==> src/rtl/rx_packet_buffer.sv <==
// Receive-side packet buffer: a first-word-fall-through circular FIFO that sits
// between the serial receiver and the router core.
// A transfer happens on a rising edge where valid && ready on either side.
// Neither ready output depends combinationally on the matching valid input.
module rx_packet_buffer #(
    parameter int DEPTH = 4,
    parameter int WIDTH = 55
) (
    input  logic                       Clk_S,
    input  logic                       Rst_n,
    input  logic [WIDTH-1:0]           RX_Data,
    input  logic                       RX_Data_Valid,
    output logic                       RX_Ready,
    output logic [WIDTH-1:0]           Pkt_Data,
    output logic                       Pkt_Valid,
    input  logic                       Pkt_Ready,
    input  logic                       Flush,
    output logic [$clog2(DEPTH+1)-1:0] Count
);

    localparam int AW = $clog2(DEPTH);
    localparam int CW = $clog2(DEPTH + 1);

    logic [WIDTH-1:0] r_mem [DEPTH];
    logic [AW-1:0]    r_wr_ptr;
    logic [AW-1:0]    r_rd_ptr;
    logic [CW-1:0]    r_cnt;
    logic             r_rx_ready;

    logic             w_push;
    logic             w_pop;
    logic [CW-1:0]    w_cnt_next;

    assign w_push     = RX_Data_Valid && r_rx_ready;
    assign w_pop      = Pkt_Valid && Pkt_Ready;
    assign w_cnt_next = r_cnt + CW'(w_push) - CW'(w_pop);

    // Ready is registered from the next occupancy, so it falls on the very
    // edge that fills the buffer and a push into a full buffer cannot happen.
    always_ff @(posedge Clk_S or negedge Rst_n) begin
        if (!Rst_n) begin
            r_wr_ptr   <= '0;
            r_rd_ptr   <= '0;
            r_cnt      <= '0;
            r_rx_ready <= 1'b0;
            for (int i = 0; i < DEPTH; i++) begin
                r_mem[i] <= '0;
            end
        end else if (Flush) begin
            r_wr_ptr   <= '0;
            r_rd_ptr   <= '0;
            r_cnt      <= '0;
            r_rx_ready <= 1'b1;
        end else begin
            if (w_push) begin
                r_mem[r_wr_ptr] <= RX_Data;
                r_wr_ptr        <= r_wr_ptr + AW'(1);
            end
            if (w_pop) begin
                r_rd_ptr <= r_rd_ptr + AW'(1);
            end
            r_cnt      <= w_cnt_next;
            r_rx_ready <= (w_cnt_next != CW'(DEPTH));
        end
    end

    assign RX_Ready  = r_rx_ready;
    assign Pkt_Valid = (r_cnt != '0);
    assign Pkt_Data  = r_mem[r_rd_ptr];
    assign Count     = r_cnt;

endmodule
==> config.mk <==
export PLATFORM = asap7
export DESIGN_NAME = rx_packet_buffer
export DESIGN_NICKNAME = d
export VERILOG_FILES = /design/src/rtl/rx_packet_buffer.sv
export SDC_FILE = /design/constraint.sdc
export NUM_CORES = 1
export LEC_CHECK = 0
export BUFFER_PORTS_ARGS = -buffer_cell BUFx2_ASAP7_75t_R
export CAP_MARGIN = 15
export CORE_ASPECT_RATIO = 1.75
export CORE_MARGIN = 0.5
export CORE_UTILIZATION = 63
export CORNER = WC
export CTS_CLUSTER_DIAMETER = 40
export DETAILED_ROUTE_END_ITERATION = 16
export PLACE_DENSITY = 0.83
export SLEW_MARGIN = 30
export SYNTH_ARGS = -nofsm -noshare
export SYNTH_HDL_FRONTEND = slang
export SYNTH_SLANG_ARGS = --single-unit
==> constraint.sdc <==
# times in ps, capacitances in fF
create_clock -name Clk_S -period 1219 [get_ports Clk_S]
set_input_delay 182.85 -clock Clk_S [delete_from_list [all_inputs] [get_ports Clk_S]]
set_output_delay 182.85 -clock Clk_S [all_outputs]
set_load 10 [all_outputs]
==> flow_metrics.tcl, run 1 <==
set metrics [dict create \
    post_drt_wl_per_cell_um 1.890 \
    synth_top_area_share_pct 51.09 \
    power_density_mw_per_mm2 4951 \
    synth-xor-area-share_pct 0.6636 \
    overflow 0 \
    crit_path_end_kind "output pin" \
    skew_ps 9.029 \
    coreArea_sq_um 265.9 \
    r2r-start "r_wr_ptr[1]$_DFFE_PN0P_" \
    clk_path_buf_depth 3 \
    ys.flop_type "DFFASRHQNx1" \
    io_buffers 119 \
    top_layer_used "M5" \
    synthTopCellsByArea "DFFASRHQNx1, AO21x1, NOR2x1, OA211x2, AND2x2" \
    synth_simple_gate_area_share_pct 18.57 \
    via_per_inst 6.723 \
    die_w_um 13.39 \
    critPathRequiredTime_ps 1036 \
    fin_ws_ps 395.7 \
    nets 1557 \
    avgSynthCellArea_sq_um 0.1431 \
    grt_pass1_wl_mm 5.106 \
    syn-cell-area_sq_um 169.2 \
    hpwl_mm 2.117 \
    clk_latency_ps 112 \
    ys_seq_elements 228 \
    clock-root-buffer "BUFx8" \
    setup_tns_ps 0 \
    grt_pass1_vias 10692 \
    cts.htree.levels 1 \
    grt_start_max_net_pins 89 \
    cp_data_arrival_time_ps 640 \
    whs_ps 78.15 \
    drc 0 \
    path_clk_slew_ps 24 \
    die_h_um 22.68 \
    cts.sinks 228 \
    area_growth_pct 14.98 \
    period_needed_ps 823.3 \
    postRouteAntennaNets 0 \
    seq_area_frac_synth_pct 51.09 \
    syn-instance-count 1182 \
    firstDrtPassIters 3 \
    slew_headroom_pct 29.07 \
    clock.fmax_ghz 1.215 \
    drive_above_1_share_pct 20.57 \
    synth_comb_area_leader "compound AO/OA/AOI/OAI gates" \
    status "finished, final reports clean" \
    synthAdderAreaFrac_pct 0.1206 \
    cts_resized 0 \
    finalSetupViolations 0 \
    hold_buffers 0 \
    place_ws_ps 522.1 \
    criticalPathCategory "reg2out" \
    critPathLaunchType "flop" \
    antennaDiodeCount 0 \
    io_pins 120 \
    drv_cap 0 \
    vias 11173 \
    wl_m3_mm 1.720 \
    synth_compound_area_share_pct 20.99 \
    drt_iter0_drc 257 \
    r2r_slack_ps 616 \
    rows 80 \
    cts_setup_buffers 0 \
    wl_mm 3.142 \
    gp_congestion 0.5640 \
    hold_viol 0 \
    cts_tree "built" \
    min_path_type "in2async" \
    rr_worst_depth 9 \
    rsz0062_at_grt "no" \
    synth_area_leader_cell "DFFASRHQNx1" \
    finalCritPeriodShare_pct 67.54 \
    cts_buffers 13 \
    grtUsageTotal_pct 12.73 \
    wl_m2_mm 1.022 \
    start_util_pct 63.62 \
    r2r-end "r_mem[66]$_DFFE_PN0P_" \
    ys_async_sr_fraction_pct 100.0 \
    fp.dieArea_sq_um 303.6 \
    synth.most_common_cell "AO21x1" \
    m4WireLength_um 338 \
    worst_pin_slew_ps 227.0 \
    p_leak_nw 1865 \
    path_max_fanout 36 \
    synth_warnings 1 \
    slew_violations 0 \
    ir_drop_mv 1.956 \
    ys_types 25 \
    synthTopCellsByCount "AO21x1, DFFASRHQNx1, NOR2x1" \
]
[flip-flops by register name, indices dropped and copies added (netlist names)]
signal / count
r_rd_ptr: 2
RX_Ready: 1
r_mem: 220
Count: 3
r_wr_ptr: 2
[per-stage QoR]
step           cell area [sq um]  std cells  total power, mW  util, %
6_report                   194.5       1662           0.9632    73.15
4_1_cts                    193.3       1656           0.9608    72.69
3_5_place_dp               188.4       1635           0.8413    70.86
2_1_floorplan              179.1       1409           0.7698        -
5_1_grt                    194.5       1662           0.9918    73.15
3_3_place_gp               185.2       1621           0.8305    69.64
[where the power goes]
group          internal (mW)  total, mW  switching [mW]
sequential             0.308      0.370          0.0618
clock                 0.0634      0.119          0.0553
combinational          0.199      0.474           0.274
[worst max path at each step]
stage                            startpoint                    end  depth (start not counted)
finish              r_rd_ptr[0]$_DFFE_PN0P_           Pkt_Data[20]                          9
floorplan                RX_Ready$_DFF_PN0_     RX_Ready$_DFF_PN0_                          9
global route        r_rd_ptr[0]$_DFFE_PN0P_           Pkt_Data[16]                          9
global placement    r_rd_ptr[0]$_DFFE_PN0P_           Pkt_Data[26]                          6
detailed placement                    Flush  r_mem[66]$_DFFE_PN0P_                          9
CTS                 r_rd_ptr[0]$_DFFE_PN0P_           Pkt_Data[22]                          7
[routing by layer]
layer / GRT usage, % / up-vias
M5: 2.064 / 0
M3: 29.04 / 722
M4: 2.019 / 68
M2: 28.81 / 6180
M7: 0 / -
M6: 0 / 0
M1: - / 4203
[layout make-up]
| class | instances | area, sq um |
|---|---|---|
| multi-input combinational | 748 | 68.26 |
| inverter | 121 | 5.380 |
| fill | 1400 | 71.41 |
| clock inverter | 1 | 0.07290 |
| timing repair buffer | 156 | 14.96 |
| clock buffer | 20 | 4.782 |
| tie | 228 | 9.973 |
| tap | 160 | 4.666 |
| sequential | 228 | 86.43 |
[cell usage in the layout, fill, tap and decap left out, types with 3 or more instances in the layout]
cell         netlist  routed
TIEHIx1            1     228
BUFx2             29     126
INVx2              2       3
OA211x2           55      55
NOR2x1           224     224
BUFx3             30       5
AND3x1             3       3
XNOR2x2            7       7
BUFx8              0       8
NAND2x1           56      56
AO21x1           329     329
BUFx6f            19      10
DFFASRHQNx1      228     228
BUFx5              0       5
INVx1            118     117
AND2x2            60      60
BUFx16f            0      18
[logic make-up (layout without fill, tap and decap cells)]
| group | count (synthesis) | count (layout) |
|---|---|---|
| AO/OA/AOI/OAI | 387 | 387 |
| XOR/XNOR | 7 | 7 |
| adder cells (fa/ha/maj) | 1 | 1 |
| buffers and inverters | 205 | 298 |
| flip-flops | 228 | 228 |
| other | 1 | 228 |
| AND/OR/NAND/NOR | 353 | 353 |
[worst max-delay path: stages, from the launching register on]
cell and delay (ps):
DFFASRHQNx1 126, BUFx6f 49, BUFx3 38, BUFx5 45, BUFx16f 41, BUFx16f 46, NAND2x1 16, OA211x2 54
AO21x1 39, BUFx2 56
No activity file was read; power rests on OpenSTA's default activity.
==> run 2: changes to the inputs <==
--- a/config.mk
+++ b/config.mk
@@ -5,15 +5,16 @@
 export SDC_FILE = /design/constraint.sdc
 export NUM_CORES = 1
 export LEC_CHECK = 0
+export ABC_AREA = 1
 export BUFFER_PORTS_ARGS = -buffer_cell BUFx2_ASAP7_75t_R
 export CAP_MARGIN = 15
 export CORE_ASPECT_RATIO = 1.75
 export CORE_MARGIN = 0.5
-export CORE_UTILIZATION = 63
+export CORE_UTILIZATION = 60
 export CORNER = WC
 export CTS_CLUSTER_DIAMETER = 40
 export DETAILED_ROUTE_END_ITERATION = 16
-export PLACE_DENSITY = 0.83
+export PLACE_DENSITY = 0.8
 export SLEW_MARGIN = 30
 export SYNTH_ARGS = -nofsm -noshare
 export SYNTH_HDL_FRONTEND = slang
==> constraint.sdc (replaced) <==
# times in ps, capacitances in fF
create_clock -name Clk_S -period 760 [get_ports Clk_S]
set_input_delay 114 -clock Clk_S [delete_from_list [all_inputs] [get_ports Clk_S]]
set_output_delay 114 -clock Clk_S [all_outputs]
set_load 10 [all_outputs]
==> run 2 against run 1 <==
- clock power increased by 65%
- critical endpoint is now Pkt_Data[46]
- highest routed layer unchanged
- sequential share of layout area fell by 0.79 points
- combinational power grew 57%
- synthesized cell count shrank 4.1%
- largest power group unchanged
- worst setup slack got worse by 330 ps
- largest cell class unchanged
- area after synthesis rose by 3.7%
==> flow_metrics.tcl, run 2 <==
set metrics [dict create \
    status "finished, final reports clean" \
    synthTopCellsByArea "DFFASRHQNx1, NAND2x1, AO21x1, OA21x2, OAI21x1" \
    firstDrtPassIters 3 \
    cp-startpoint "r_rd_ptr[0]$_DFFE_PN0P_" \
    wl_m3_mm 1.670 \
    vias 11076 \
    top_register "r_mem" \
    synth_warnings 1 \
    synth_area_leader_cell "DFFASRHQNx1" \
    wl_m2_mm 1.088 \
    synth.most_common_cell "DFFASRHQNx1" \
    clock.fmax_ghz 1.450 \
    drive_above_1_share_pct 27.12 \
    syn-instance-count 1133 \
    die_h_um 23.62 \
    clk_path_buf_depth 3 \
    criticalPathCategory "reg2out" \
    hold_viol 0 \
    rows 83 \
    endpoint "Pkt_Data[46]" \
    post_drt_wl_per_cell_um 1.951 \
    pwr-share-comb_pct 49.8 \
    seq_power_share_pct 37.2 \
    gp_congestion 0.5491 \
    largest_reg_flops 220 \
    synth_compound_area_share_pct 21.93 \
    seq_area_frac_synth_pct 49.28 \
    p_switching_uw 623.0 \
    m4WireLength_um 304 \
    die_w_um 13.92 \
    crit_path_end_kind "output pin" \
    synthTopCellsByCount "DFFASRHQNx1, NAND2x1, AO21x1" \
    synth_comb_area_leader "simple AND/OR/NAND/NOR gates" \
    drt_iter0_drc 194 \
    period_needed_ps 689.4 \
    ys_seq_elements 228 \
    worst_pin_slew_ps 247.9 \
    ys_async_sr_fraction_pct 100.0 \
    p_leak_nw 1904 \
    fin_ws_ps 70.55 \
    finalSetupViolations 0 \
    switching_share_pct 41.56 \
    setup_tns_ps 0 \
    place_ws_ps 199.7 \
    synth-xor-area-share_pct 0.09144 \
    grtUsageTotal_pct 11.82 \
    cts_tree "built" \
    io_pins 120 \
    rr_worst_depth 8 \
    critPathRequiredTime_ps 646 \
    grt_pass1_vias 10586 \
    cp_data_arrival_time_ps 575 \
    area_growth_pct 12.92 \
    r2r_slack_ps 259 \
    clk_latency_ps 118 \
    synthAdderAreaFrac_pct 0.1164 \
    critPathLaunchType "flop" \
    syn-cell-area_sq_um 175.4 \
    min_path_type "in2async" \
    skew_ps 12.36 \
    overflow 0 \
    avgSynthCellArea_sq_um 0.1548 \
    ys_types 26 \
    ys.flop_type "DFFASRHQNx1" \
    power_density_mw_per_mm2 7569 \
    finalCritPeriodShare_pct 90.72 \
    mostFrequentLayoutCells "DFFASRHQNx1, TIEHIx1, NAND2x1" \
    drv_cap 0 \
    cts_buffers 13 \
    fp.dieArea_sq_um 328.8 \
    cts_setup_buffers 0 \
    ir_drop_mv 3.397 \
    drc 0 \
    cts.sinks 228 \
    synth_top_area_share_pct 49.28 \
    power.internal_uw 874.3 \
    whs_ps 15.87 \
    nets 1496 \
    antennaDiodeCount 0 \
    postRouteAntennaNets 0 \
    hpwl_mm 1.987 \
    grt_start_max_net_pins 98 \
    wl_mm 3.137 \
    path_clk_slew_ps 26 \
    r2r-start "Count[0]$_DFF_PN0_" \
    via_per_inst 6.888 \
    synth_simple_gate_area_share_pct 22.14 \
    cts.htree.levels 1 \
    rsz0062_at_grt "no" \
    r2r-end "RX_Ready$_DFF_PN0_" \
    slew_headroom_pct 22.54 \
    hold_buffers 0 \
    start_util_pct 60.90 \
    path_max_fanout 64 \
    cts_resized 0 \
    clock-root-buffer "BUFx8" \
    io_buffers 119 \
    slew_violations 0 \
    clkPwrFrac_pct 13.0 \
    coreArea_sq_um 288.0 \
    grt_pass1_wl_mm 5.177 \
]
## run 2: changes by cell type after synthesis, moves of 5 or more
cell     change
BUFx2       +10
NOR2x1     -153
BUFx3       -23
AO21x1     -108
INVx1      -109
XNOR2x2      -6
AOI21x1      +5
NAND2x1    +168
BUFx4f       +5
OA211x2     -55
BUFx12f      +9
OAI21x1     +60
NOR2x2      +46
OA21x2     +110
## run 2: logic make-up (layout without fill, tap and decap cells)
logic type / after synthesis / count (layout)
AO/OA/AOI/OAI: 399 / 399
XOR/XNOR: 1 / 1
adder cells (fa/ha/maj): 1 / 1
buffers and inverters: 96 / 178
flip-flops: 228 / 228
other: 1 / 228
AND/OR/NAND/NOR: 407 / 407
## run 2: worst min-delay path by stage
stage	startpoint	to	slack [ps]	cells past startpoint
after floorplan	r_mem[129]$_DFFE_PN0P_	r_mem[129]$_DFFE_PN0P_	79	1
after global placement	r_mem[138]$_DFFE_PN0P_	r_mem[138]$_DFFE_PN0P_	81	1
after detailed placement	r_mem[128]$_DFFE_PN0P_	r_mem[128]$_DFFE_PN0P_	82	1
after CTS	Rst_n	r_mem[105]$_DFFE_PN0P_	26	1
after global routing	Rst_n	r_mem[105]$_DFFE_PN0P_	24	1
final	Rst_n	r_mem[105]$_DFFE_PN0P_	16	1
## run 2: per-stage QoR
stage	instance area, sq um	power [mW]	cells	utilization (%)
final	198.1	1.499	1608	68.77
after floorplan	185.3	1.190	1360	-
after global routing	198.1	1.545	1608	68.77
after CTS	196.2	1.500	1602	68.12
after global placement	190.1	1.294	1576	65.99
after detailed placement	191.2	1.306	1580	66.37
## run 2: layer usage
layer	vias to the layer above	track usage (%)	share of wire (%)
M7	-	0	0
M6	0	0	0
M5	0	2.093	2.3
M4	72	2.311	9.7
M3	647	25.81	53
M2	6268	27.54	35
M1	4089	-	-
## run 2: critical path, cell delays in order (launching register included)
cell and delay (ps):
DFFASRHQNx1 115, INVx4 101, BUFx2 96, AO21x1 41
AO21x1 28, NAND2x1 14, BUFx2 54
## run 2: final cells by class
cell class | instances | area, sq um
Inverter | 12 | 0.6998
Clock inverter | 5 | 0.5395
Tap cell | 166 | 4.841
Timing Repair Buffer | 144 | 13.43
Clock buffer | 17 | 4.491
Tie cell | 228 | 9.973
Multi-Input combinational cell | 808 | 77.65
Sequential cell | 228 | 86.43
Fill cell | 1552 | 89.96
## run 2: power groups by stage
| stage | Clock (mW) | Combinational (mW) | Sequential (mW) |
|---|---|---|---|
| floorplan | 0 | 0.639 | 0.551 |
| detailed placement | 0 | 0.742 | 0.564 |
| global route | 0.205 | 0.775 | 0.566 |
| global placement | 0 | 0.733 | 0.561 |
| finish | 0.196 | 0.746 | 0.558 |
| CTS | 0.197 | 0.745 | 0.558 |
==> run 3: changes to the inputs <==
--- a/config.mk
+++ b/config.mk
@@ -9,7 +9,7 @@
 export BUFFER_PORTS_ARGS = -buffer_cell BUFx2_ASAP7_75t_R
 export CAP_MARGIN = 15
 export CORE_ASPECT_RATIO = 1.75
-export CORE_MARGIN = 0.5
+export CORE_MARGIN = 3
 export CORE_UTILIZATION = 60
 export CORNER = WC
 export CTS_CLUSTER_DIAMETER = 40
==> run 3 against run 2 <==
- flip-flop and latch count unchanged
- largest power group unchanged
- power down 0.97%
- clock skew is 2.1 ps lower
- non-clock buffer count is 1 higher
- final cell count fell by 0.31%
- worst setup slack worse by 5.0 ps
- global-route usage decreased by 4.3 points
- critical path type unchanged
- sequential power about the same
==> flow_metrics.tcl, run 3 (same netlist as run 2, synthesis figures left out) <==
set metrics [dict create \
    cts.sinks 228 \
    clock-root-buffer "BUFx8" \
    rsz0062_at_grt "no" \
    cp_common_cell "AO21x1" \
    drt_iter0_drc 259 \
    via_per_inst 6.853 \
    wl_m2_mm 1.196 \
    drv_cap 0 \
    ir_drop_mv 3.262 \
    io_buffers 119 \
    slew_headroom_pct 29.11 \
    firstDrtPassIters 4 \
    whs_ps 6.016 \
    die_h_um 28.62 \
    top_layer_used "M5" \
    top_register "r_mem" \
    slowest_stage "DFFASRHQNx1" \
    cts_resized 0 \
    final_cells 1603 \
    path_max_fanout 59 \
    power.total_mw 1.485 \
    slowest_delay_ps 115 \
    drc 0 \
    grt_pass1_wl_mm 5.452 \
    clk_latency_ps 113 \
    wl_mm 3.393 \
    nets 1497 \
    coreArea_sq_um 284.5 \
    cts.htree.levels 1 \
    drive_above_1_share_pct 26.96 \
    cts_tree "built" \
    period_needed_ps 694.4 \
    antennaDiodeCount 0 \
    mostFrequentLayoutCells "DFFASRHQNx1, TIEHIx1, NAND2x1" \
    grtUsageTotal_pct 7.503 \
    fin_ws_ps 65.55 \
    slew_violations 0 \
    finalSetupViolations 0 \
    area_growth_pct 12.32 \
    setup_tns_ps 0 \
    finalInstanceArea_sq_um 197.0 \
    crit_path_end_kind "output pin" \
    wl_m3_mm 1.672 \
    min_path_type "in2async" \
    worst_pin_slew_ps 226.8 \
    clk_path_buf_depth 3 \
    hpwl_mm 2.293 \
    gp_congestion 0.5465 \
    place_ws_ps 200.6 \
    critPathRequiredTime_ps 646 \
    place_inst 1583 \
    hold_buffers 0 \
    fillers 1517 \
    cp_cell_sequence "INVx4, BUFx5, AO21x1, AO21x1, NAND2x1, BUFx2" \
    critPathLaunchType "flop" \
    largest_reg_flops 220 \
    power_density_mw_per_mm2 7536 \
    layout.area.seq_sq_um 86.43 \
    fin_util_pct 69.24 \
    multi_input_area_sq_um 77.65 \
    vias 10986 \
    io_pins 120 \
    skew_ps 10.24 \
    m4WireLength_um 414 \
    finalCritPeriodShare_pct 91.37 \
    clock.fmax_ghz 1.440 \
    fp.dieArea_sq_um 541.5 \
    grt_pass1_vias 10236 \
    hold_viol 0 \
    overflow 0 \
    cp_data_arrival_time_ps 580 \
    placed_area_sq_um 192.1 \
    start_util_pct 61.64 \
    cts_buffers 13 \
    p_leak_nw 1883 \
    criticalPathCategory "reg2out" \
    postRouteAntennaNets 0 \
    post_drt_wl_per_cell_um 2.117 \
    status "finished, final reports clean" \
    path_clk_slew_ps 26 \
    grt_start_max_net_pins 81 \
    die_w_um 18.92 \
    rows 82 \
    cts_setup_buffers 0 \
]
==> run 3: path summary, 6_finish.rpt <==
path                                          from                      to  slack, ps  cells past startpoint
max                        r_rd_ptr[0]$_DFFE_PN0P_             Pkt_Data[3]         66                      6
min                                          Rst_n   r_mem[65]$_DFFE_PN0P_          6                      1
max reg2reg                     Count[0]$_DFF_PN0_      RX_Ready$_DFF_PN0_        250                      8
min reg2reg                 r_mem[142]$_DFFE_PN0P_  r_mem[142]$_DFFE_PN0P_         81                      1
max in group asynchronous                    Rst_n  r_mem[174]$_DFFE_PN0P_        529                      2
min in group Clk_S                           Flush      Count[0]$_DFF_PN0_         29                      2
==> run 3: power by group <==
part / internal (mW) / total (mW) / switching (mW)
logic: 0.303 / 0.750 / 0.446
registers: 0.472 / 0.558 / 0.0851
clock network: 0.0892 / 0.178 / 0.0883
==> run 3: layer usage <==
layer  track usage (%)  up-vias
M7                   0        -
M6                   0        0
M5               1.890        0
M4               2.921       77
M3               15.10      629
M2               16.68     6193
M1                   -     4087
==> run 3: worst max-delay path, delay by kind of cell, from the launching register on <==
family	cells	cell delay (ps)
compound gates	2	63
flops	1	115
buf+inv	3	242
simple gates	1	15
==> run 3: layout make-up <==
cell class | instances | share of cell area [%]
inverter | 12 | 0.3552
multi-input combinational | 808 | 39.42
tie | 228 | 5.062
timing repair buffer | 145 | 6.705
tap | 164 | 2.427
sequential | 228 | 43.87
clock inverter | 1 | 0.05181
clock buffer | 17 | 2.109
